The PDK used here is IHP SG13G2 with a modified .lib file: the timing, capacitance and power values were changed, while the .lef, .gds and wire RC files are unchanged. All results below are for the modified .lib, and differ from what the original PDK gives.

`src/rtl/sp_core_pkg.sv`:
```
// Shared types and default sizing for the sparse tensor core sequencer.
package sp_core_pkg;

  localparam int DEF_NUM_OCTETS     = 4;
  localparam int DEF_C_DATA_WIDTH   = 128;
  localparam int DEF_TIMEOUT_CYCLES = 1024;
  localparam int DEF_CYC_WIDTH      = 32;

  // Timer must be able to hold TIMEOUT_CYCLES itself.
  localparam int DEF_TMR_W = $clog2(DEF_TIMEOUT_CYCLES + 1);

  typedef enum logic [2:0] {
    ST_IDLE   = 3'd0,
    ST_LAUNCH = 3'd1,
    ST_FETCH  = 3'd2,
    ST_RUN    = 3'd3,
    ST_RESP   = 3'd4
  } sp_seq_state_t;

endpackage

```
`src/rtl/sp_lane_capture.sv`:
```
// One octet lane: result capture register and its done flag.
module sp_lane_capture import sp_core_pkg::*; #(
  parameter int C_DATA_WIDTH = DEF_C_DATA_WIDTH
) (
  input  logic                    clk,
  input  logic                    rstn,
  input  logic                    clr,
  input  logic                    en,
  input  logic                    wb,
  input  logic [C_DATA_WIDTH-1:0] data,
  output logic [C_DATA_WIDTH-1:0] q,
  output logic                    done,
  output logic                    cap
);

  // Only the first write-back of a run is kept.
  assign cap = en & wb & ~done;

  always_ff @(posedge clk or negedge rstn) begin
    if (!rstn) begin
      q    <= '0;
      done <= 1'b0;
    end else if (clr) begin
      q    <= '0;
      done <= 1'b0;
    end else if (cap) begin
      q    <= data;
      done <= 1'b1;
    end
  end

endmodule

```
`src/rtl/sp_tensor_core_seq.sv`:
```
// Sequencer and result collector for NUM_OCTETS sparse octet engines,
// with completion timeout and launch-to-response latency counter.
module sp_tensor_core_seq import sp_core_pkg::*; #(
  parameter int NUM_OCTETS     = DEF_NUM_OCTETS,
  parameter int C_DATA_WIDTH   = DEF_C_DATA_WIDTH,
  parameter int TIMEOUT_CYCLES = DEF_TIMEOUT_CYCLES,
  parameter int CYC_WIDTH      = DEF_CYC_WIDTH
) (
  input  logic                               clk,
  input  logic                               rstn,
  input  logic                               cmd_valid,
  output logic                               cmd_ready,
  input  logic [NUM_OCTETS-1:0]              cmd_mask,
  input  logic                               fetch_done,
  output logic [NUM_OCTETS-1:0]              oct_start,
  output logic [NUM_OCTETS-1:0]              oct_fetch_done,
  input  logic [NUM_OCTETS-1:0]              oct_write_back,
  input  logic [NUM_OCTETS*C_DATA_WIDTH-1:0] oct_result,
  output logic                               res_valid,
  input  logic                               res_ready,
  output logic [NUM_OCTETS*C_DATA_WIDTH-1:0] res_data,
  output logic [NUM_OCTETS-1:0]              res_mask,
  output logic                               res_err,
  output logic [CYC_WIDTH-1:0]               res_cycles,
  output logic                               busy
);

  localparam int TMR_REQ = $clog2(TIMEOUT_CYCLES + 1);
  localparam int TMR_W   = (TMR_REQ > DEF_TMR_W) ? TMR_REQ : DEF_TMR_W;

  sp_seq_state_t             state, state_d;
  logic [NUM_OCTETS-1:0]     mask_q;
  logic [NUM_OCTETS-1:0]     done;
  logic [NUM_OCTETS-1:0]     cap;
  logic [TMR_W-1:0]          timer;
  logic [CYC_WIDTH-1:0]      cyc;
  logic                      accept;
  logic                      in_run;
  logic                      in_wait;
  logic                      complete;
  logic                      timeout;

  function automatic logic [CYC_WIDTH-1:0] sat_inc(input logic [CYC_WIDTH-1:0] v);
    return (v == '1) ? v : v + CYC_WIDTH'(1);
  endfunction

  assign accept   = cmd_valid && (state == ST_IDLE);
  assign in_run   = (state == ST_RUN);
  assign in_wait  = (state == ST_FETCH) || (state == ST_RUN);
  assign complete = in_run && ((done | cap) == mask_q);
  assign timeout  = in_wait && (timer == TMR_W'(TIMEOUT_CYCLES - 1));

  assign cmd_ready      = (state == ST_IDLE);
  assign busy           = (state != ST_IDLE);
  assign res_valid      = (state == ST_RESP);
  assign res_mask       = done;
  assign res_cycles     = cyc;
  assign oct_fetch_done = ((state == ST_FETCH) && fetch_done) ? mask_q : '0;

  for (genvar i = 0; i < NUM_OCTETS; i++) begin : g_lane
    sp_lane_capture #(.C_DATA_WIDTH(C_DATA_WIDTH)) u_lane (
      .clk  (clk),
      .rstn (rstn),
      .clr  (accept),
      .en   (in_run & mask_q[i]),
      .wb   (oct_write_back[i]),
      .data (oct_result[i*C_DATA_WIDTH +: C_DATA_WIDTH]),
      .q    (res_data[i*C_DATA_WIDTH +: C_DATA_WIDTH]),
      .done (done[i]),
      .cap  (cap[i])
    );
  end

  always_comb begin
    state_d = state;
    case (state)
      ST_IDLE:   if (cmd_valid) state_d = ST_LAUNCH;
      ST_LAUNCH: state_d = (mask_q == '0) ? ST_RESP : ST_FETCH;
      ST_FETCH: begin
        if (timeout)         state_d = ST_RESP;
        else if (fetch_done) state_d = ST_RUN;
      end
      ST_RUN:    if (complete || timeout) state_d = ST_RESP;
      ST_RESP:   if (res_ready) state_d = ST_IDLE;
      default:   state_d = ST_IDLE;
    endcase
  end

  always_ff @(posedge clk or negedge rstn) begin
    if (!rstn) begin
      state     <= ST_IDLE;
      mask_q    <= '0;
      oct_start <= '0;
      timer     <= '0;
      cyc       <= '0;
      res_err   <= 1'b0;
    end else begin
      state     <= state_d;
      oct_start <= accept ? cmd_mask : '0;
      if (accept) begin
        mask_q  <= cmd_mask;
        timer   <= '0;
        cyc     <= '0;
        res_err <= 1'b0;
      end else begin
        if (in_wait) timer <= timer + TMR_W'(1);
        // Counts LAUNCH through the last cycle before RESP.
        if ((state == ST_LAUNCH) || in_wait) cyc <= sat_inc(cyc);
        if (timeout && !complete) res_err <= 1'b1;
      end
    end
  end

endmodule

```
`config.mk`:
```
export PLATFORM = ihp-sg13g2
export DESIGN_NAME = sp_tensor_core_seq
export DESIGN_NICKNAME = d
export VERILOG_FILES = /design/src/rtl/sp_core_pkg.sv /design/src/rtl/sp_lane_capture.sv /design/src/rtl/sp_tensor_core_seq.sv
export SDC_FILE = /design/constraint.sdc
export NUM_CORES = 1
export LEC_CHECK = 0
export ABC_CLOCK_PERIOD_IN_PS = 1700
export BUFFER_PORTS_ARGS = -buffer_cell sg13g2_buf_2
export CAP_MARGIN = 20
export CORE_AREA = 20 20 350 353
export CTS_CLUSTER_SIZE = 4
export DETAILED_ROUTE_END_ITERATION = 16
export DIE_AREA = 0 0 370 373
export LIB_FILES = /design/modified/sg13g2_stdcell_typ_1p20V_25C.lib
export PLACE_DENSITY = 0.67
export SETUP_SLACK_MARGIN = 0.05
export SLEW_MARGIN = 20
export SYNTH_ARGS = -nofsm -noshare
export SYNTH_HDL_FRONTEND = slang
export SYNTH_SLANG_ARGS = --single-unit
```
`constraint.sdc`:
```
create_clock -name clk -period 1.7 [get_ports clk]
set_clock_uncertainty 0.15 [all_clocks]
set_input_delay 0.255 -clock clk [delete_from_list [all_inputs] [get_ports clk]]
set_output_delay 0.255 -clock clk [all_outputs]
set_load 0.005 [all_outputs]
```
`ihp-sg13g2_excerpts/config.mk`:
```
# From ihp-sg13g2/config.mk (excerpt)
# A value set with ?= is a default, which the design's own settings replace.
export DONT_USE_CELLS += \
sg13g2_lgcp_1 \
sg13g2_sighold \
sg13g2_slgcp_1 \
sg13g2_dfrbp_2
export MIN_ROUTING_LAYER    ?= Metal2
export MAX_ROUTING_LAYER    ?= Metal5
```
`ihp-sg13g2_excerpts/tech.lef`:
```
# From ihp-sg13g2/lef/sg13g2_tech.lef (excerpt)
LAYER Metal2
  TYPE ROUTING ;
  DIRECTION VERTICAL ;
  PITCH 0.48 ;
  WIDTH 0.20 ;
END Metal2
LAYER Metal3
  TYPE ROUTING ;
  DIRECTION HORIZONTAL ;
  PITCH 0.42 ;
  WIDTH 0.20 ;
END Metal3
LAYER Metal4
  TYPE ROUTING ;
  DIRECTION VERTICAL ;
  PITCH 0.48 ;
  WIDTH 0.20 ;
END Metal4
LAYER Metal5
  TYPE ROUTING ;
  DIRECTION HORIZONTAL ;
  PITCH 0.42 ;
  WIDTH 0.20 ;
END Metal5
# From ihp-sg13g2/lef/sg13g2_stdcell.lef (excerpt)
SITE CoreSite
  CLASS CORE ;
  SIZE 0.48 BY 3.78 ;
END CoreSite
```
`ihp-sg13g2_excerpts/setRC.tcl`:
```
# From ihp-sg13g2/setRC.tcl (excerpt)
# Resistance in kohm and capacitance in pF, per um of wire. Final timing uses extracted values instead.
set_layer_rc -layer Metal2 -resistance 2.53519E-03 -capacitance 1.69121E-04
set_layer_rc -layer Metal3 -resistance 1.54329E-03 -capacitance 1.82832E-04
set_layer_rc -layer Metal4 -resistance 6.31424E-04 -capacitance 1.66454E-04
set_layer_rc -layer Metal5 -resistance 6.84051E-04 -capacitance 8.57431E-05
set_wire_rc -signal -resistance 2.07259E-03 -capacitance 1.73072E-04
set_wire_rc -clock -resistance 2.48603E-03 -capacitance 1.44812E-04
```
`ihp-sg13g2_excerpts/modified/cells.lib`:
```
/* modified .lib: these are not the original PDK's values */
/* An excerpt, not the whole library; the values are the modified ones that the flow read. Cells:
   for some kinds of gate, the type with the most instances after synthesis (run 1). It also covers
   part of the worst setup path after synthesis (run 1). Delay tables are given for some arcs of
   that path, cut to the rows and columns near its slews and loads. Where several tables fit an
   arc's edges, the slowest sets its delay; tables that set no delay on this path are left out.
   Further tables are examples, with their first few index points only. Everything else is left out.
   */
/* /design/modified/sg13g2_stdcell_typ_1p20V_25C.lib (modified) */
library (sg13g2_stdcell_typ_1p20V_25C) {
  delay_model : table_lookup;
  capacitive_load_unit (1,pf);
  leakage_power_unit : "1pW";
  time_unit : "1ns";
  voltage_unit : "1V";
  input_threshold_pct_fall : 50;
  input_threshold_pct_rise : 50;
  nom_voltage : 1.2;
  output_threshold_pct_fall : 50;
  output_threshold_pct_rise : 50;
  slew_lower_threshold_pct_fall : 20;
  slew_lower_threshold_pct_rise : 20;
  slew_upper_threshold_pct_fall : 80;
  slew_upper_threshold_pct_rise : 80;
  power_lut_template (POWER_7x7ds1) {
    variable_1 : input_transition_time;
    variable_2 : total_output_net_capacitance;
  }
  lu_table_template (TIMING_DELAY_7x7ds1) {
    variable_1 : input_net_transition;
    variable_2 : total_output_net_capacitance;
  }
  power_lut_template (passive_POWER_7x1ds1) {
    variable_1 : input_transition_time;
  }
  cell (sg13g2_a22oi_1) {
    area : 10.8486;
    cell_leakage_power : 88.8736;
    pin (Y) {
      direction : "output";
      function : "!((A1*A2)+(B1*B2))";
      timing () {
        related_pin : "A1";
        timing_sense : negative_unate;
        timing_type : combinational;
        cell_rise (TIMING_DELAY_7x7ds1) {
          index_1 ("0.0186, 0.0966");
          index_2 ("0.001, 0.0234, 0.039");
          values ( \
            "0.0616458, 0.211527, 0.314345", \
            "0.0935119, 0.249496, 0.352739" \
          );
        }
      }
      internal_power () {
        related_pin : "B2";
        rise_power (POWER_7x7ds1) {
          index_1 ("0.0186, 0.0966");
          index_2 ("0.001, 0.0234, 0.039");
          values ( \
            "0.00394376, 0.00431616, 0.00429818", \
            "0.00354018, 0.00397155, 0.00406363" \
          );
        }
      }
    }
    pin (A1) {
      direction : "input";
      capacitance : 0.00366226;
      rise_capacitance : 0.00363507;
      fall_capacitance : 0.00368945;
    }
    pin (A2) {
      direction : "input";
      capacitance : 0.00365291;
      rise_capacitance : 0.00371353;
      fall_capacitance : 0.00359231;
    }
    pin (B1) {
      direction : "input";
      capacitance : 0.00358469;
      rise_capacitance : 0.00374656;
      fall_capacitance : 0.00342283;
    }
    pin (B2) {
      direction : "input";
      capacitance : 0.00355816;
      rise_capacitance : 0.00363297;
      fall_capacitance : 0.00348336;
    }
  }
  cell (sg13g2_and2_1) {
    area : 9.072;
    cell_leakage_power : 64.6767;
    pin (X) {
      direction : "output";
      function : "(A*B)";
    }
    pin (A) {
      direction : "input";
      capacitance : 0.00343246;
      rise_capacitance : 0.0034349;
      fall_capacitance : 0.00343;
    }
    pin (B) {
      direction : "input";
      capacitance : 0.00342376;
      rise_capacitance : 0.00349583;
      fall_capacitance : 0.0033517;
    }
  }
  cell (sg13g2_and4_1) {
    area : 14.5152;
    pin (X) {
      direction : "output";
      function : "(A*B*C*D)";
      timing () {
        related_pin : "B";
        timing_sense : positive_unate;
        timing_type : combinational;
        cell_rise (TIMING_DELAY_7x7ds1) {
          index_1 ("0.0186, 0.0966");
          index_2 ("0.001, 0.0234");
          values ( \
            "0.082929, 0.137018", \
            "0.10208, 0.156354" \
          );
        }
      }
      timing () {
        related_pin : "D";
        timing_sense : positive_unate;
        timing_type : combinational;
        cell_rise (TIMING_DELAY_7x7ds1) {
          index_1 ("0.0186, 0.0966");
          index_2 ("0.001, 0.0234, 0.039");
          values ( \
            "0.0907849, 0.144635, 0.174227", \
            "0.108952, 0.163051, 0.192561" \
          );
        }
      }
    }
    pin (A) {
      direction : "input";
      capacitance : 0.00319919;
      rise_capacitance : 0.00318114;
      fall_capacitance : 0.00321724;
    }
    pin (B) {
      direction : "input";
      capacitance : 0.00336932;
      rise_capacitance : 0.00341585;
      fall_capacitance : 0.00332277;
    }
    pin (C) {
      direction : "input";
      capacitance : 0.00336311;
      rise_capacitance : 0.00342221;
      fall_capacitance : 0.003304;
    }
    pin (D) {
      direction : "input";
      capacitance : 0.00337385;
      rise_capacitance : 0.0034457;
      fall_capacitance : 0.00330199;
    }
  }
  cell (sg13g2_buf_4) {
    area : 14.5152;
    cell_leakage_power : 236.148;
    pin (X) {
      direction : "output";
      function : "A";
    }
    pin (A) {
      direction : "input";
      capacitance : 0.00370215;
      rise_capacitance : 0.0038592;
      fall_capacitance : 0.00354511;
    }
  }
  cell (sg13g2_buf_8) {
    area : 23.5872;
    pin (X) {
      direction : "output";
      function : "A";
      timing () {
        related_pin : "A";
        timing_sense : positive_unate;
        timing_type : combinational;
        cell_rise (TIMING_DELAY_7x7ds1) {
          index_1 ("0.0186, 0.0966");
          index_2 ("0.001, 0.1872");
          values ( \
            "0.0541943, 0.12485", \
            "0.0908681, 0.162664" \
          );
        }
      }
    }
    pin (A) {
      direction : "input";
      capacitance : 0.00856578;
      rise_capacitance : 0.00870885;
      fall_capacitance : 0.00842272;
    }
  }
  cell (sg13g2_dfrbpq_1) {
    area : 48.9888;
    cell_leakage_power : 490.095;
    pin (Q) {
      direction : "output";
      function : "IQ";
      timing () {
        related_pin : "CLK";
        timing_sense : non_unate;
        timing_type : rising_edge;
        cell_rise (TIMING_DELAY_7x7ds1) {
          index_1 ("0.0186, 0.0966");
          index_2 ("0.001, 0.0234");
          values ( \
            "0.151623, 0.214909", \
            "0.188067, 0.251911" \
          );
        }
      }
    }
    pin (CLK) {
      direction : "input";
      capacitance : 0.00310204;
      rise_capacitance : 0.00332567;
      fall_capacitance : 0.00284114;
      internal_power () {
        rise_power (passive_POWER_7x1ds1) {
          index_1 ("0.0186, 0.0966");
          values ( \
            "0.0151341, 0.0146049" \
          );
        }
      }
    }
    pin (D) {
      direction : "input";
      capacitance : 0.00158997;
      rise_capacitance : 0.00157867;
      fall_capacitance : 0.00160129;
    }
    pin (RESET_B) {
      direction : "input";
      capacitance : 0.00569706;
      rise_capacitance : 0.00570818;
      fall_capacitance : 0.00568779;
    }
    ff (IQ,IQN) {
      clear : "RESET_B'";
      clocked_on : "CLK";
      next_state : "D";
    }
  }
  cell (sg13g2_inv_1) {
    area : 5.4432;
    cell_leakage_power : 56.0728;
    pin (Y) {
      direction : "output";
      function : "!(A)";
      timing () {
        related_pin : "A";
        timing_sense : negative_unate;
        timing_type : combinational;
        cell_rise (TIMING_DELAY_7x7ds1) {
          index_1 ("0.0186, 0.0966, 0.174");
          index_2 ("0.001, 0.0234, 0.039");
          values ( \
            "0.0185082, 0.0764072, 0.115323", \
            "0.0358501, 0.114641, 0.155108", \
            "0.0445134, 0.144927, 0.190113" \
          );
        }
      }
      internal_power () {
        related_pin : "A";
        rise_power (POWER_7x7ds1) {
          index_1 ("0.0186, 0.0966");
          index_2 ("0.001, 0.0234");
          values ( \
            "0.00229274, 0.00294832", \
            "0.00229206, 0.00258338" \
          );
        }
      }
    }
    pin (A) {
      direction : "input";
      capacitance : 0.00364166;
      rise_capacitance : 0.00370738;
      fall_capacitance : 0.00357595;
    }
  }
  cell (sg13g2_mux2_1) {
    area : 18.144;
    cell_leakage_power : 155.194;
    pin (X) {
      direction : "output";
      function : "(!S*A0)+(S*A1)";
      timing () {
        related_pin : "S";
        timing_sense : negative_unate;
        timing_type : combinational;
        when : "(A0 * !A1)";
        cell_fall (TIMING_DELAY_7x7ds1) {
          index_1 ("0.0186, 0.0966");
          index_2 ("0.001, 0.0234");
          values ( \
            "0.135835, 0.20059", \
            "0.168552, 0.233237" \
          );
        }
      }
    }
    pin (A0) {
      direction : "input";
      capacitance : 0.00389277;
      rise_capacitance : 0.00395221;
      fall_capacitance : 0.00383331;
    }
    pin (A1) {
      direction : "input";
      capacitance : 0.00403845;
      rise_capacitance : 0.00409766;
      fall_capacitance : 0.00397925;
    }
    pin (S) {
      direction : "input";
      capacitance : 0.00707043;
      rise_capacitance : 0.00713523;
      fall_capacitance : 0.00700564;
    }
  }
  cell (sg13g2_nand2_1) {
    area : 7.2576;
    cell_leakage_power : 53.6221;
    pin (Y) {
      direction : "output";
      function : "!(A*B)";
    }
    pin (A) {
      direction : "input";
      capacitance : 0.00303023;
      rise_capacitance : 0.00307402;
      fall_capacitance : 0.00298643;
    }
    pin (B) {
      direction : "input";
      capacitance : 0.00312703;
      rise_capacitance : 0.00325083;
      fall_capacitance : 0.00300321;
    }
  }
  cell (sg13g2_nand4_1) {
    area : 10.8864;
    pin (Y) {
      direction : "output";
      function : "!(A*B*C*D)";
      timing () {
        related_pin : "C";
        timing_sense : negative_unate;
        timing_type : combinational;
        cell_fall (TIMING_DELAY_7x7ds1) {
          index_1 ("0.0186, 0.0966");
          index_2 ("0.001, 0.0234, 0.039");
          values ( \
            "0.0490976, 0.159411, 0.235365", \
            "0.0650008, 0.178003, 0.254216" \
          );
        }
      }
    }
    pin (A) {
      direction : "input";
      capacitance : 0.00301458;
      rise_capacitance : 0.00304759;
      fall_capacitance : 0.00298156;
    }
    pin (B) {
      direction : "input";
      capacitance : 0.00316086;
      rise_capacitance : 0.00326233;
      fall_capacitance : 0.00305937;
    }
    pin (C) {
      direction : "input";
      capacitance : 0.00318052;
      rise_capacitance : 0.00329534;
      fall_capacitance : 0.00306571;
    }
    pin (D) {
      direction : "input";
      capacitance : 0.00314931;
      rise_capacitance : 0.00327733;
      fall_capacitance : 0.00302129;
    }
  }
  cell (sg13g2_nor2_1) {
    area : 7.2576;
    cell_leakage_power : 48.9249;
    pin (Y) {
      direction : "output";
      function : "!(A+B)";
    }
    pin (A) {
      direction : "input";
      capacitance : 0.00389207;
      rise_capacitance : 0.00385559;
      fall_capacitance : 0.00392855;
    }
    pin (B) {
      direction : "input";
      capacitance : 0.0037364;
      rise_capacitance : 0.00383075;
      fall_capacitance : 0.00364204;
    }
  }
  cell (sg13g2_nor3_2) {
    area : 16.3296;
    pin (Y) {
      direction : "output";
      function : "!(A+B+C)";
      timing () {
        related_pin : "A";
        timing_sense : negative_unate;
        timing_type : combinational;
        cell_rise (TIMING_DELAY_7x7ds1) {
          index_1 ("0.0186, 0.0966, 0.174");
          index_2 ("0.001, 0.0468, 0.078");
          values ( \
            "0.0453833, 0.178433, 0.267689", \
            "0.0616788, 0.196216, 0.285795", \
            "0.0713538, 0.210345, 0.29995" \
          );
        }
      }
    }
    pin (A) {
      direction : "input";
      capacitance : 0.0073724;
      rise_capacitance : 0.0072882;
      fall_capacitance : 0.0074566;
    }
    pin (B) {
      direction : "input";
      capacitance : 0.0073623;
      rise_capacitance : 0.00736019;
      fall_capacitance : 0.0073644;
    }
    pin (C) {
      direction : "input";
      capacitance : 0.00713197;
      rise_capacitance : 0.00735123;
      fall_capacitance : 0.00691269;
    }
  }
  cell (sg13g2_o21ai_1) {
    area : 9.072;
    cell_leakage_power : 86.1152;
    pin (Y) {
      direction : "output";
      function : "!((A1+A2)*B1)";
      timing () {
        related_pin : "A1";
        timing_sense : negative_unate;
        timing_type : combinational;
        cell_rise (TIMING_DELAY_7x7ds1) {
          index_1 ("0.0186, 0.0966");
          index_2 ("0.001, 0.0234, 0.039");
          values ( \
            "0.0554784, 0.18561, 0.274717", \
            "0.0791391, 0.212507, 0.301848" \
          );
        }
      }
    }
    pin (A1) {
      direction : "input";
      capacitance : 0.00340527;
      rise_capacitance : 0.00349882;
      fall_capacitance : 0.00331171;
    }
    pin (A2) {
      direction : "input";
      capacitance : 0.00337401;
      rise_capacitance : 0.00356282;
      fall_capacitance : 0.0031852;
    }
    pin (B1) {
      direction : "input";
      capacitance : 0.00324173;
      rise_capacitance : 0.00333262;
      fall_capacitance : 0.00315084;
    }
  }
  cell (sg13g2_or3_2) {
    area : 14.5152;
    cell_leakage_power : 122.677;
    pin (X) {
      direction : "output";
      function : "(A+B+C)";
      timing () {
        related_pin : "A";
        timing_sense : positive_unate;
        timing_type : combinational;
        cell_rise (TIMING_DELAY_7x7ds1) {
          index_1 ("0.0186, 0.0966");
          index_2 ("0.001, 0.0468");
          values ( \
            "0.0558515, 0.111095", \
            "0.0886838, 0.144457" \
          );
        }
      }
    }
    pin (A) {
      direction : "input";
      capacitance : 0.0035424;
      rise_capacitance : 0.00355375;
      fall_capacitance : 0.00353102;
    }
    pin (B) {
      direction : "input";
      capacitance : 0.00345451;
      rise_capacitance : 0.00350217;
      fall_capacitance : 0.00340685;
    }
    pin (C) {
      direction : "input";
      capacitance : 0.00328349;
      rise_capacitance : 0.00341815;
      fall_capacitance : 0.00314884;
    }
  }
  cell (sg13g2_xnor2_1) {
    area : 14.5152;
    cell_leakage_power : 112.965;
    pin (Y) {
      direction : "output";
      function : "!(A^B)";
      timing () {
        related_pin : "A";
        timing_sense : non_unate;
        timing_type : combinational;
        cell_rise (TIMING_DELAY_7x7ds1) {
          index_1 ("0.0186, 0.0966");
          index_2 ("0.001, 0.0234");
          values ( \
            "0.0620116, 0.212513", \
            "0.0934091, 0.249185" \
          );
        }
      }
    }
    pin (A) {
      direction : "input";
      capacitance : 0.00736454;
      rise_capacitance : 0.00740802;
      fall_capacitance : 0.00732107;
    }
    pin (B) {
      direction : "input";
      capacitance : 0.00666569;
      rise_capacitance : 0.00669359;
      fall_capacitance : 0.00663778;
    }
  }
}
```
(results with the modified .lib)
# == Use of the excerpt's cells after synthesis (run 1) ==
# synth_cells_by_type
lib_cell,n,area_um2
dfrbpq_1,571,27972.6
inv_1,531,2890.3
a22oi_1,514,5576.2
buf_4,81,1175.7
nor2_1,48,348.4
buf_8,35,825.6
and2_1,27,244.9
o21ai_1,18,163.3
nand2_1,17,123.4
mux2_1,16,290.3
nand4_1,14,152.4
and4_1,12,174.2
nor3_2,11,179.6
xnor2_1,7,101.6
or3_2,6,87.1
other types (20),128,1317.3
total,2036,41622.9

# == Cell delays on the worst setup path before layout (run 1) ==
# Ideal clock, no wire load.
# synth_launch
kind,register to register
launch_clock_arrival_ns,0.0000
# synth_path_arcs
lib_cell,arc,edges,input_slew_ns,fanout,load_cap_pF,arc_delay_ns,t_out_ns
dfrbpq_1,CLK->Q,rise->rise,0.0000,2,0.0137,0.1788,0.1788
buf_8,A->X,rise->rise,0.0640,6,0.0199,0.0828,0.2615
and4_1,B->X,rise->rise,0.0248,1,0.0087,0.1031,0.3646
buf_8,A->X,rise->rise,0.0397,5,0.0166,0.0701,0.4347
and4_1,D->X,rise->rise,0.0222,1,0.0033,0.0971,0.5318
nand4_1,C->Y,rise->fall,0.0262,1,0.0036,0.0632,0.5950
buf_4,A->X,fall->fall,0.0542,6,0.0276,0.0952,0.6902
buf_8,A->X,fall->fall,0.0356,10,0.0743,0.0942,0.7843
nor3_2,A->Y,fall->rise,0.0421,1,0.0071,0.0682,0.8525
mux2_1,S->X,rise->fall,0.0599,1,0.0016,0.1549,1.0074
# synth_path_end
arrival_time_ns,1.0074
required_time_ns,1.4320
slack_ns,0.4247

(results with the modified .lib)
==> results of run 1 <==
-- per-stage QoR --
stage | power (W) | worst slack [ns] | TNS [ns] | hold slack [ns]
finish | 0.0849 | 0.0919 | 0 | 0.140
global route | 0.0863 | 0.0237 | 0 | 0.0369
CTS | 0.0827 | 0.103 | 0 | 0.00110
detailed placement | 0.0464 | -0.162 | -8.01 | 0.137
global placement | 0.0462 | 0.197 | 0 | 0.138
floorplan | 0.0395 | 0.425 | 0 | 0.116
-- where the power goes --
part,internal [W],total [W],switching (W)
Sequential,0.0330,0.0352,0.00220
Clock,0.0290,0.0358,0.00684
Combinational,0.00737,0.0139,0.00653
-- layer usage --
metal	vias to the layer above	wire length (µm)
Metal5	-	869
Metal4	110	24400
Metal3	2298	76300
Metal2	13453	85300
Metal1	11358	-
-- worst max-delay path by stage --
stage / depth (start not counted) / endpoint / slack (ns)
floorplan: 9 / res_cycles[20]$_DFFE_PN0P_ / 0.42
global placement: 8 / g_lane[1].u_lane.q[41]$_DFFE_PN0P_ / 0.20
detailed placement: 8 / g_lane[0].u_lane.q[91]$_DFFE_PN0P_ / -0.16
CTS: 8 / g_lane[0].u_lane.q[90]$_DFFE_PN0P_ / 0.10
global route: 9 / g_lane[0].u_lane.q[97]$_DFFE_PN0P_ / 0.02
finish: 10 / g_lane[0].u_lane.q[22]$_DFFE_PN0P_ / 0.09
-- cells in the mapped netlist, types with 6 or more instances --
| master | count | area share [%] |
|---|---|---|
| and3_1 | 7 | 0.21 |
| a21oi_2 | 8 | 0.28 |
| and4_1 | 12 | 0.42 |
| or3_2 | 6 | 0.21 |
| and2_1 | 27 | 0.59 |
| mux2_1 | 16 | 0.70 |
| nor2b_1 | 7 | 0.15 |
| nand4_1 | 14 | 0.37 |
| nor2_1 | 48 | 0.84 |
| buf_1 | 12 | 0.21 |
| buf_8 | 35 | 2.0 |
| nor4_1 | 9 | 0.24 |
| nand2b_1 | 6 | 0.13 |
| o21ai_1 | 18 | 0.39 |
| xnor2_1 | 7 | 0.24 |
| inv_1 | 531 | 6.9 |
| nor3_2 | 11 | 0.43 |
| nand2_1 | 17 | 0.30 |
| a21oi_1 | 10 | 0.22 |
| a22oi_1 | 514 | 13 |
| nor3_1 | 9 | 0.20 |
| dfrbpq_1 | 571 | 67 |
| buf_2 | 25 | 0.54 |
| nand3_1 | 11 | 0.24 |
| buf_4 | 81 | 2.8 |
-- what timing repair did --
item                       4_1_cts  5_1_grt
gates cloned                     0        0
hold endpoints to repair       528        6
setup endpoints to repair      100      108
gates resized for setup          2       30
hold buffers                   520        3
setup buffers                    0        0
pin swaps                        0        1
-- cells by family (layout without fill, tap and decap cells) --
family	count (synthesis)	after routing	share of synthesized area, %
AO/OA/AOI/OAI	555	555	14.4
XOR/XNOR	10	10	0.349
AND/OR/NAND/NOR	200	200	4.80
buffers and inverters	684	2697	12.5
multiplexers	16	16	0.697
flip-flops	571	571	67.2
-- sequential cells by signal, indices dropped and copies added (netlist names) --
| signal | count |
|---|---|
| mask_q | 4 |
| timer | 11 |
| state | 3 |
| g_lane.u_lane.done | 4 |
| res_err | 1 |
| oct_start | 4 |
| res_cycles | 32 |
| g_lane.u_lane.q | 512 |
-- layout by cell type (no fill, tap or decap), types with 2 or more instances in the layout --
cell / count
inv_1: 532
xnor2_1: 7
xor2_1: 3
nand2_1: 17
or3_2: 6
a21oi_1: 10
nor2_1: 47
nand3b_1: 3
nand2b_1: 6
and4_1: 12
and2_1: 26
a21o_1: 5
buf_4: 19
buf_2: 1158
o21ai_1: 18
buf_8: 12
mux2_1: 16
and3_1: 7
nand4_1: 14
dfrbpq_1: 569
dfrbpq_2: 2
a21oi_2: 8
buf_1: 246
buf_16: 207
dlygate4sd3_1: 523
nor3_2: 12
nor3_1: 8
and4_2: 2
nand3_1: 11
a22oi_1: 514
or3_1: 2
nor2b_1: 6
or2_1: 3
nor4_1: 9
nor2_2: 4
-- layout make-up --
type / count / share of cell area [%]
clock buffer: 207 / 13.4
clock inverter: 1 / 0.00776
inverter: 531 / 4.12
multi-input combinational: 781 / 12.1
sequential: 571 / 39.9
timing repair buffer: 1958 / 30.5
-- tightest hold or removal path, cell delays in order, from the launching register on --
cell and delay [ns]:
dfrbpq_1 0.19, nor2_1 0.05, nor2_1 0.02
==> summary.txt, run 1 <==
Avg Vias per Cell = 6.72
CTS buffer count = 192
diodes inserted = 0
GR Overflow Total = 0
Mapped Area = 41600 µm²
FF-to-FF Start = state[1]$_DFFE_PN0P_
Area growth, synth to finish = 68.4%
min-delay src = g_lane[1].u_lane.done$_DFFE_PN0P_
placed standard-cell area = 52100 µm²
failing checks = max-fanout violations
Max Cap Viol = 0
GRT Resource Usage Total = 16.3%
reg-to-reg endpoint = g_lane[2].u_lane.q[11]$_DFFE_PN0P_
Most used DFF post-synth = dfrbpq_1
CP Launch Point = cmd_valid
Finished Layout Cells = 4049
clk root buf = buf_16
Hold Path End = g_lane[1].u_lane.done$_DFFE_PN0P_
startpoint types = input pin
Final Util = 64.7%
WP data required = 1.82 ns
Final Net Count = 4560
design area = 70100 µm²
GR Layer Usage Metal3 = 24.1%
setup violators final = 0
IO Pins = 1085
family with the most delay on the worst path = buffers and inverters
Sequential Area = 28000 µm²
# DRC = 0
Max-slew headroom = 85.3%
Post-Place Cells = 3318
TritonCTS clock tree = done
drt first pass iters = 6
gpl congestion = 0.698
Routed Wire Length = 187000 µm
post-DP HPWL = 118000 µm
fmax = 622 MHz
Metal2 GRT Util = 39.6%
final hold viol count = 0
CP Class = in2reg
Metal4 GRT Util = 3.50%
number of port buffers = 1084
worst r2r path cells = 7
hold path depth = 2
die width = 370 µm
Max IR drop VDD = 0.0339 V
Crit-path slowest cell = dlygate4sd3_1
Starting Density = 38.4%
Tapcell Cnt = 0
share of layout cells above drive strength 1 = 35.4%
antenna viol nets, final = 0
RSZ-0062 raised after global routing = true
number of global-route vias before repair = 25943
detailed router's first-iteration violation count = 2617
register bit total from synthesis = 571
crit path time final = 1.61 ns
status = finished, violations left
CP endpoint kind = flip-flop
power per cell area = 1210 nW/µm²
Arr. time, crit path = 1.73 ns
H-tree depth = 5
core box area = 108000 µm²
Synth Area per Inst = 20.5 µm²
vias = 27219
CP Buf/Inv Count = 7
Clk pin slew, worst setup/hold paths = 0.02 ns
post-synthesis net count = 2561
Clk Latency, worst-skew pair = 0.39 ns
DIE AREA = 138000 µm²
clk sinks = 571
fill count = 4361
largest net degree at the start of global routing = 17
initial antenna violation count = 0
first-pass GRT wire length = 246000 µm
hold crit path type = reg2reg
Die H = 373 µm
max-slew violation count = 0
P_leak = 2880 nW
GRT Max-Usage Layer = Metal2
Slew @ Worst Pin = 0.369 ns
final worst path period share = 94.6%
cell breakdown of the critical path = dlygate4sd3_1 -> buf_2 -> and2_2 -> buf_1 -> nor2_2 -> buf_8 -> buf_2 -> buf_1 -> a22oi_1 -> inv_1
Crit path largest cell delay = 0.36 ns
critical path peak fanout = 8
Max clock buf depth = 4
Avg WL per Cell = 46.2 µm
Gate Count Post-Synth = 2036
yosys synthesis warning count = 1
R2R Setup Slk = 0.09 ns
number of max-fanout violations in the final report = 1
multi-input logic area = 8480 µm²
FP Rows = 87
post-synth cell types = 35
sequential element share of the synthesized area = 67.2%
No activity file was read; power rests on OpenSTA's default activity.
==> run 2: changes to the inputs <==
--- a/config.mk
+++ b/config.mk
@@ -6,14 +6,13 @@
 export NUM_CORES = 1
 export LEC_CHECK = 0
 export ABC_CLOCK_PERIOD_IN_PS = 1700
-export BUFFER_PORTS_ARGS = -buffer_cell sg13g2_buf_2
 export CAP_MARGIN = 20
-export CORE_AREA = 20 20 350 353
+export CORE_AREA = 20 20 346 349
 export CTS_CLUSTER_SIZE = 4
 export DETAILED_ROUTE_END_ITERATION = 16
-export DIE_AREA = 0 0 370 373
+export DIE_AREA = 0 0 366 369
+export DONT_BUFFER_PORTS = 1
 export LIB_FILES = /design/modified/sg13g2_stdcell_typ_1p20V_25C.lib
-export PLACE_DENSITY = 0.67
 export SETUP_SLACK_MARGIN = 0.05
 export SLEW_MARGIN = 20
 export SYNTH_ARGS = -nofsm -noshare
(results with the modified .lib)
==> run 2 against run 1 <==
Effect of this change: the flow finishes with violations (negative hold slack, max-fanout violations); critical path depth shrank 3; utilization shrank 7.8 points; sequential power grew 4%; non-clock buffer count shrank 1133; cell area shrank 14%; global-route usage shrank 2.1 points; via count shrank 17%; total power shrank 5.2%; first-iteration DRC count shrank 1.1%; register-to-register slack lost 0.03 ns.
==> summary.txt, run 2 (synthesis gave the netlist of run 1 again) <==
Starting Density = 39.4% (+0.96 points)
max-slew violation count = 0 (unchanged)
detailed router's first-iteration violation count = 2588 (-1.1%)
clk root buf = buf_16
Final Net Count = 3427 (-25%)
largest net degree at the start of global routing = 270 (+253)
P_leak = 3230 nW (+12%)
FP Rows = 86 (-1.1%)
max reg flops = 512 (unchanged)
status = finished, violations left
Clk Latency, worst-skew pair = 0.38 ns (about the same)
Metal4 GRT Util = 2.44% (-1.1 points)
GR Overflow Total = 0 (unchanged)
number of port buffers = 0 (-100%)
Metal2 GRT Util = 34.4% (-5.2 points)
Die H = 369 µm (-1.1%)
WP data required = 1.80 ns (-0.02 ns)
critical path peak fanout = 8 (unchanged)
Max Cap Viol = 0 (unchanged)
Tapcell Cnt = 0 (unchanged)
GR Layer Usage Metal3 = 21.5% (-2.6 points)
IO Pins = 1085 (unchanged)
final worst path period share = 96.3% (+1.7 points)
total power = 0.0805 W (-5.2%)
H-tree depth = 5 (unchanged)
initial antenna violation count = 1 (+1)
TritonCTS clock tree = done
Area growth, synth to finish = 44.4%
core box area = 106000 µm² (-2.4%)
Avg WL per Cell = 56.0 µm (+21%)
most common cell after layout, fill and taps aside = dfrbpq_1
gpl congestion = 0.715 (+2.4%)
Max-slew headroom = 76.5% (-8.7 points)
vias = 22462 (-17%)
Clk pin slew, worst setup/hold paths = 0.02 ns (about the same)
CP endpoint kind = flip-flop
CTS buffer count = 192 (unchanged)
share of layout cells above drive strength 1 = 12.0% (-23 points)
Arr. time, crit path = 1.74 ns (about the same)
GRT Resource Usage Total = 14.3% (-2.1 points)
fmax = 611 MHz (-1.8%)
diodes inserted = 0 (unchanged)
DIE AREA = 135000 µm² (-2.1%)
post-DP HPWL = 105000 µm (-11%)
final hold viol count = 34 (+34)
startpoint types = flip-flop
CP Class = reg2reg
# DRC = 0 (unchanged)
number of max-fanout violations in the final report = 1 (unchanged)
Routed Wire Length = 163000 µm (-13%)
setup violators final = 0 (unchanged)
Hold WS = -0.150 ns (-0.290 ns)
Setup TNS = 0 ns (unchanged)
power per cell area = 1340 nW/µm² (+11%)
number of global-route vias before repair = 20627 (-20%)
crit path time final = 1.64 ns (+0.0290 ns)
Slew @ Worst Pin = 0.588 ns (+0.219 ns)
Final Util = 56.8% (-7.8 points)
antenna viol nets, final = 0 (unchanged)
clk sinks = 571 (unchanged)
Max IR drop VDD = 0.0188 V (-45%)
Reg with most FFs = g_lane.u_lane.q
failing checks = negative hold slack, max-fanout violations
Avg Vias per Cell = 7.70 (+15%)
first-pass GRT wire length = 209000 µm (-15%)
GRT Max-Usage Layer = Metal2
drt first pass iters = 5 (-1)
hold crit path type = in2async
Max clock buf depth = 4 (unchanged)
die width = 366 µm (-1.1%)
most frequent cells in the layout = dfrbpq_1 (571), inv_1 (532), dlygate4sd3_1 (522)
==> run 2: final timing paths <==
path                                        from                                   to  slack, ns  cells past startpoint
min reg2reg                timer[10]$_DFFE_PN0P_                timer[10]$_DFFE_PN0P_       0.16                      2
min in group clk                       cmd_valid                 timer[1]$_DFFE_PN0P_       0.04                      3
max reg2reg                mask_q[1]$_DFFE_PN0P_   g_lane[1].u_lane.q[59]$_DFFE_PN0P_       0.06                      7
min                                         rstn  g_lane[1].u_lane.q[109]$_DFFE_PN0P_      -0.15                      0
max                        mask_q[1]$_DFFE_PN0P_   g_lane[1].u_lane.q[59]$_DFFE_PN0P_       0.06                      7
max in group asynchronous                   rstn  g_lane[0].u_lane.q[112]$_DFFE_PN0P_       0.15                      5
==> run 2: area by class of cell <==
class | count | area, µm²
fillers | 4602 | 45700
flip-flops and latches | 571 | 28000
repair buffers | 825 | 11400
clock buffers | 207 | 9390
multi-input cells | 781 | 8480
inverters | 531 | 2890
clock inverters | 1 | 5.44
==> run 2: metal layers <==
layer / wire length, µm / share of wire [%] / up-vias
Metal3: 68200 / 42 / 1942
Metal1: - / - / 9091
Metal5: 1160 / 0.71 / -
Metal4: 18000 / 11 / 128
Metal2: 75900 / 46 / 11301
==> run 2: critical path, stage by stage (launching register included) <==
cell      delay, ns
dfrbpq_1       0.23
nor2b_1        0.10
and4_2         0.21
buf_2          0.16
buf_2          0.18
buf_2          0.18
a22oi_1        0.19
inv_1          0.09
==> run 2: report_power, final <==
part / switching (W) / total [W] / internal, W
clock: 0.00665 / 0.0356 / 0.0290
sequential: 0.00350 / 0.0365 / 0.0330
combinational: 0.00423 / 0.00837 / 0.00415
total: 0.0144 / 0.0805 / 0.0661
==> run 2: through the flow <==
stage               cells  worst slack (ns)  area (µm²)
global placement     2179            -0.577       42000
finish               2916            0.0629       60100
floorplan            2036             0.425       41600
CTS                  2875            0.0467       59300
detailed placement   2185            -0.774       42000
global route         2916            -0.373       60100
==> run 2: timing repair <==
action | CTS | global route
pin swaps | 1 | 4
setup endpoints to repair | 139 | 527
resized for setup | 8 | 42
setup buffers | 3 | 0
hold endpoints to repair | 653 | 135
hold buffers | 480 | 42
==> run 3: changes to the inputs <==
--- a/config.mk
+++ b/config.mk
@@ -12,6 +12,7 @@
 export DETAILED_ROUTE_END_ITERATION = 16
 export DIE_AREA = 0 0 366 369
 export DONT_BUFFER_PORTS = 1
+export HOLD_SLACK_MARGIN = 0.03
 export LIB_FILES = /design/modified/sg13g2_stdcell_typ_1p20V_25C.lib
 export SETUP_SLACK_MARGIN = 0.05
 export SLEW_MARGIN = 20
==> constraint.sdc (replaced) <==
create_clock -name clk -period 1.7 [get_ports clk]
set_clock_uncertainty 0.15 [all_clocks]
set_input_delay 0.17 -clock clk [delete_from_list [all_inputs] [get_ports clk]]
set_output_delay 0.17 -clock clk [all_outputs]
set_load 0.005 [all_outputs]
(results with the modified .lib)
==> run 3 against run 2 <==
Effect of this change: the run still ends with negative hold slack, max-fanout violations unresolved; utilization increased by 0.11 points; sequential power about the same; final cell count increased by 0.41%; total power about the same; combinational power increased by 1%; routed wire length decreased by 0.26%; sequential cell count unchanged; cell area increased by 0.19%; hold slack got worse by 0.10 ns; global-route usage increased by 0.25 points; clock power about the same.
==> summary.txt, run 3 (synthesis gave the netlist of run 1 again) <==
Final Util = 56.9% (+0.11 points)
Sw Pwr = 0.0144 W (about the same)
drt first pass iters = 5 (unchanged)
largest net degree at the start of global routing = 270 (unchanged)
die width = 366 µm (unchanged)
Clk pin slew, worst setup/hold paths = 0.02 ns (about the same)
Internal Power = 0.0662 W (+0.12%)
vias = 22507 (+0.20%)
final worst path period share = 97.1% (+0.76 points)
FP Rows = 86 (unchanged)
Max clock buf depth = 4 (unchanged)
Arr. time, crit path = 1.76 ns (+0.02 ns)
Area growth, synth to finish = 44.6%
DIE AREA = 135000 µm² (unchanged)
IO Pins = 1085 (unchanged)
final hold viol count = 113 (+230%)
Tapcell Cnt = 0 (unchanged)
core box area = 106000 µm² (unchanged)
number of global-route vias before repair = 20661 (+0.16%)
most frequent cells in the layout = dfrbpq_1 (570), inv_1 (532), dlygate4sd3_1 (530)
initial antenna violation count = 2 (+1)
H-tree depth = 5 (unchanged)
most common cell after layout, fill and taps aside = dfrbpq_1
Clk Latency, worst-skew pair = 0.38 ns (about the same)
Slew @ Worst Pin = 0.485 ns (-0.103 ns)
TritonCTS clock tree = done
worst setup path end = g_lane[1].u_lane.q[5]$_DFFE_PN0P_
post-DP HPWL = 104000 µm (-0.18%)
max-slew violation count = 0 (unchanged)
number of max-fanout violations in the final report = 1 (unchanged)
fmax = 606 MHz (-0.78%)
worst r2r path cells = 8 (+1)
placed standard-cell area = 42000 µm² (about the same)
status = finished, violations left
CP dominant cell by count = buf_1
FF-to-FF Start = mask_q[1]$_DFFE_PN0P_
detailed router's first-iteration violation count = 2494 (-3.6%)
clk sinks = 571 (unchanged)
Avg WL per Cell = 55.6 µm (-0.67%)
P_leak = 3220 nW (-0.18%)
total power = 0.0806 W (about the same)
gpl congestion = 0.719 (+0.55%)
clk root buf = buf_16
fill count = 4603 (+0.022%)
GRT Resource Usage Total = 14.5% (+0.25 points)
Avg Vias per Cell = 7.69 (-0.21%)
CP Class = reg2reg
cell breakdown of the critical path = nor2b_1 -> and4_2 -> nor2_2 -> buf_1 -> buf_1 -> buf_1 -> a22oi_1 -> inv_1
first-pass GRT wire length = 213000 µm (+1.7%)
max reg flops = 512 (unchanged)
WP data required = 1.81 ns (about the same)
CP endpoint kind = flip-flop
failing checks = negative hold slack, max-fanout violations
crit path time final = 1.65 ns (+0.0129 ns)
Routed Wire Length = 163000 µm (-0.26%)
number of port buffers = 0 (unchanged)
Die H = 369 µm (unchanged)
DP Worst Slack = -0.723 ns (+0.0513 ns)
switching power share of the total = 17.8% (-0.026 points)
setup violators final = 0 (unchanged)
# DRC = 0 (unchanged)
Clock Power Share = 44.2% (about the same)
critical path peak fanout = 8 (unchanged)
antenna viol nets, final = 0 (unchanged)
Reg with most FFs = g_lane.u_lane.q
Max Cap Viol = 0 (unchanged)
R2R Setup Slk = 0.05 ns (about the same)
Hold WS = -0.255 ns (-0.105 ns)
share of layout cells above drive strength 1 = 12.0% (about the same)
GR Overflow Total = 0 (unchanged)
CP Launch Point = mask_q[1]$_DFFE_PN0P_
reg-to-reg endpoint = g_lane[1].u_lane.q[5]$_DFFE_PN0P_
Starting Density = 39.4% (unchanged)
Final Net Count = 3438 (+0.32%)
CTS buffer count = 192 (unchanged)
Crit path largest cell delay = 0.23 ns (about the same)
sequential power share = 45.3% (about the same)
startpoint types = flip-flop
design area = 60200 µm² (+0.19%)
power per cell area = 1340 nW/µm² (-0.10%)
hold crit path type = in2async
Max IR drop VDD = 0.0157 V (-16%)
Max-slew headroom = 80.6% (+4.1 points)
Crit-path slowest cell = dfrbpq_1
combinational power share = 10.5% (about the same)
Final WS setup = 0.0500 ns (-0.0129 ns)
run 3: repair_timing:
item / in CTS / in global routing
hold buffers: 479 / 51
endpoints found under the hold margin: 623 / 151
setup buffers: 1 / 6
pin swaps: 1 / 4
setup endpoints to repair: 91 / 239
resized for setup: 10 / 22
run 3: power groups by stage:
stage | clock (W) | combinational [W] | sequential (W)
after floorplan | 0 | 0.00504 | 0.0344
after global placement | 0 | 0.00579 | 0.0363
after detailed placement | 0 | 0.00611 | 0.0363
after CTS | 0.0351 | 0.00740 | 0.0362
after global routing | 0.0362 | 0.00895 | 0.0368
final | 0.0356 | 0.00846 | 0.0365
run 3: cell type report:
cell class	count	area (µm²)	share of cell area, %
Multi-Input combinational cell	781	8470	14.1
Antenna cell	1	5.44	0.00904
Inverter	531	2890	4.80
Sequential cell	571	28000	46.4
Clock buffer	207	9390	15.6
Timing Repair Buffer	836	11500	19.1
Clock inverter	1	5.44	0.00904
run 3: stage by stage:
step / instances / TNS (ns)
4_1_cts: 2870 / 0
5_1_grt: 2928 / -10.42
3_5_place_dp: 2183 / -114.06
6_report: 2928 / 0
2_1_floorplan: 2036 / 0
3_3_place_gp: 2177 / -62.91
run 3: worst max-delay path, delay by kind of cell (launching register included):
family | cells | cell delay, ns
flops | 1 | 0.23
compound gates | 1 | 0.21
buf+inv | 4 | 0.61
simple gates | 3 | 0.33
run 3: how the worst min path moves through the flow:
stage	startpoint	end	slack, ns	cells past startpoint
after floorplan	cmd_mask[0]	oct_start[0]$_DFF_PN0_	0.09	1
after global placement	cmd_mask[0]	oct_start[0]$_DFF_PN0_	0.10	1
after detailed placement	cmd_mask[0]	oct_start[0]$_DFF_PN0_	0.11	1
after CTS	oct_result[384]	g_lane[3].u_lane.q[0]$_DFFE_PN0P_	-0.24	2
after global routing	rstn	g_lane[1].u_lane.q[19]$_DFFE_PN0P_	-0.28	0
final	rstn	g_lane[1].u_lane.q[22]$_DFFE_PN0P_	-0.26	0
run 3: per-layer routing:
metal	track usage [%]	up-vias	wire length [µm]
Metal5	0.00507	-	874
Metal4	2.93	107	18900
Metal3	22.0	2033	69200
Metal2	34.6	11262	73800
Metal1	-	9105	-
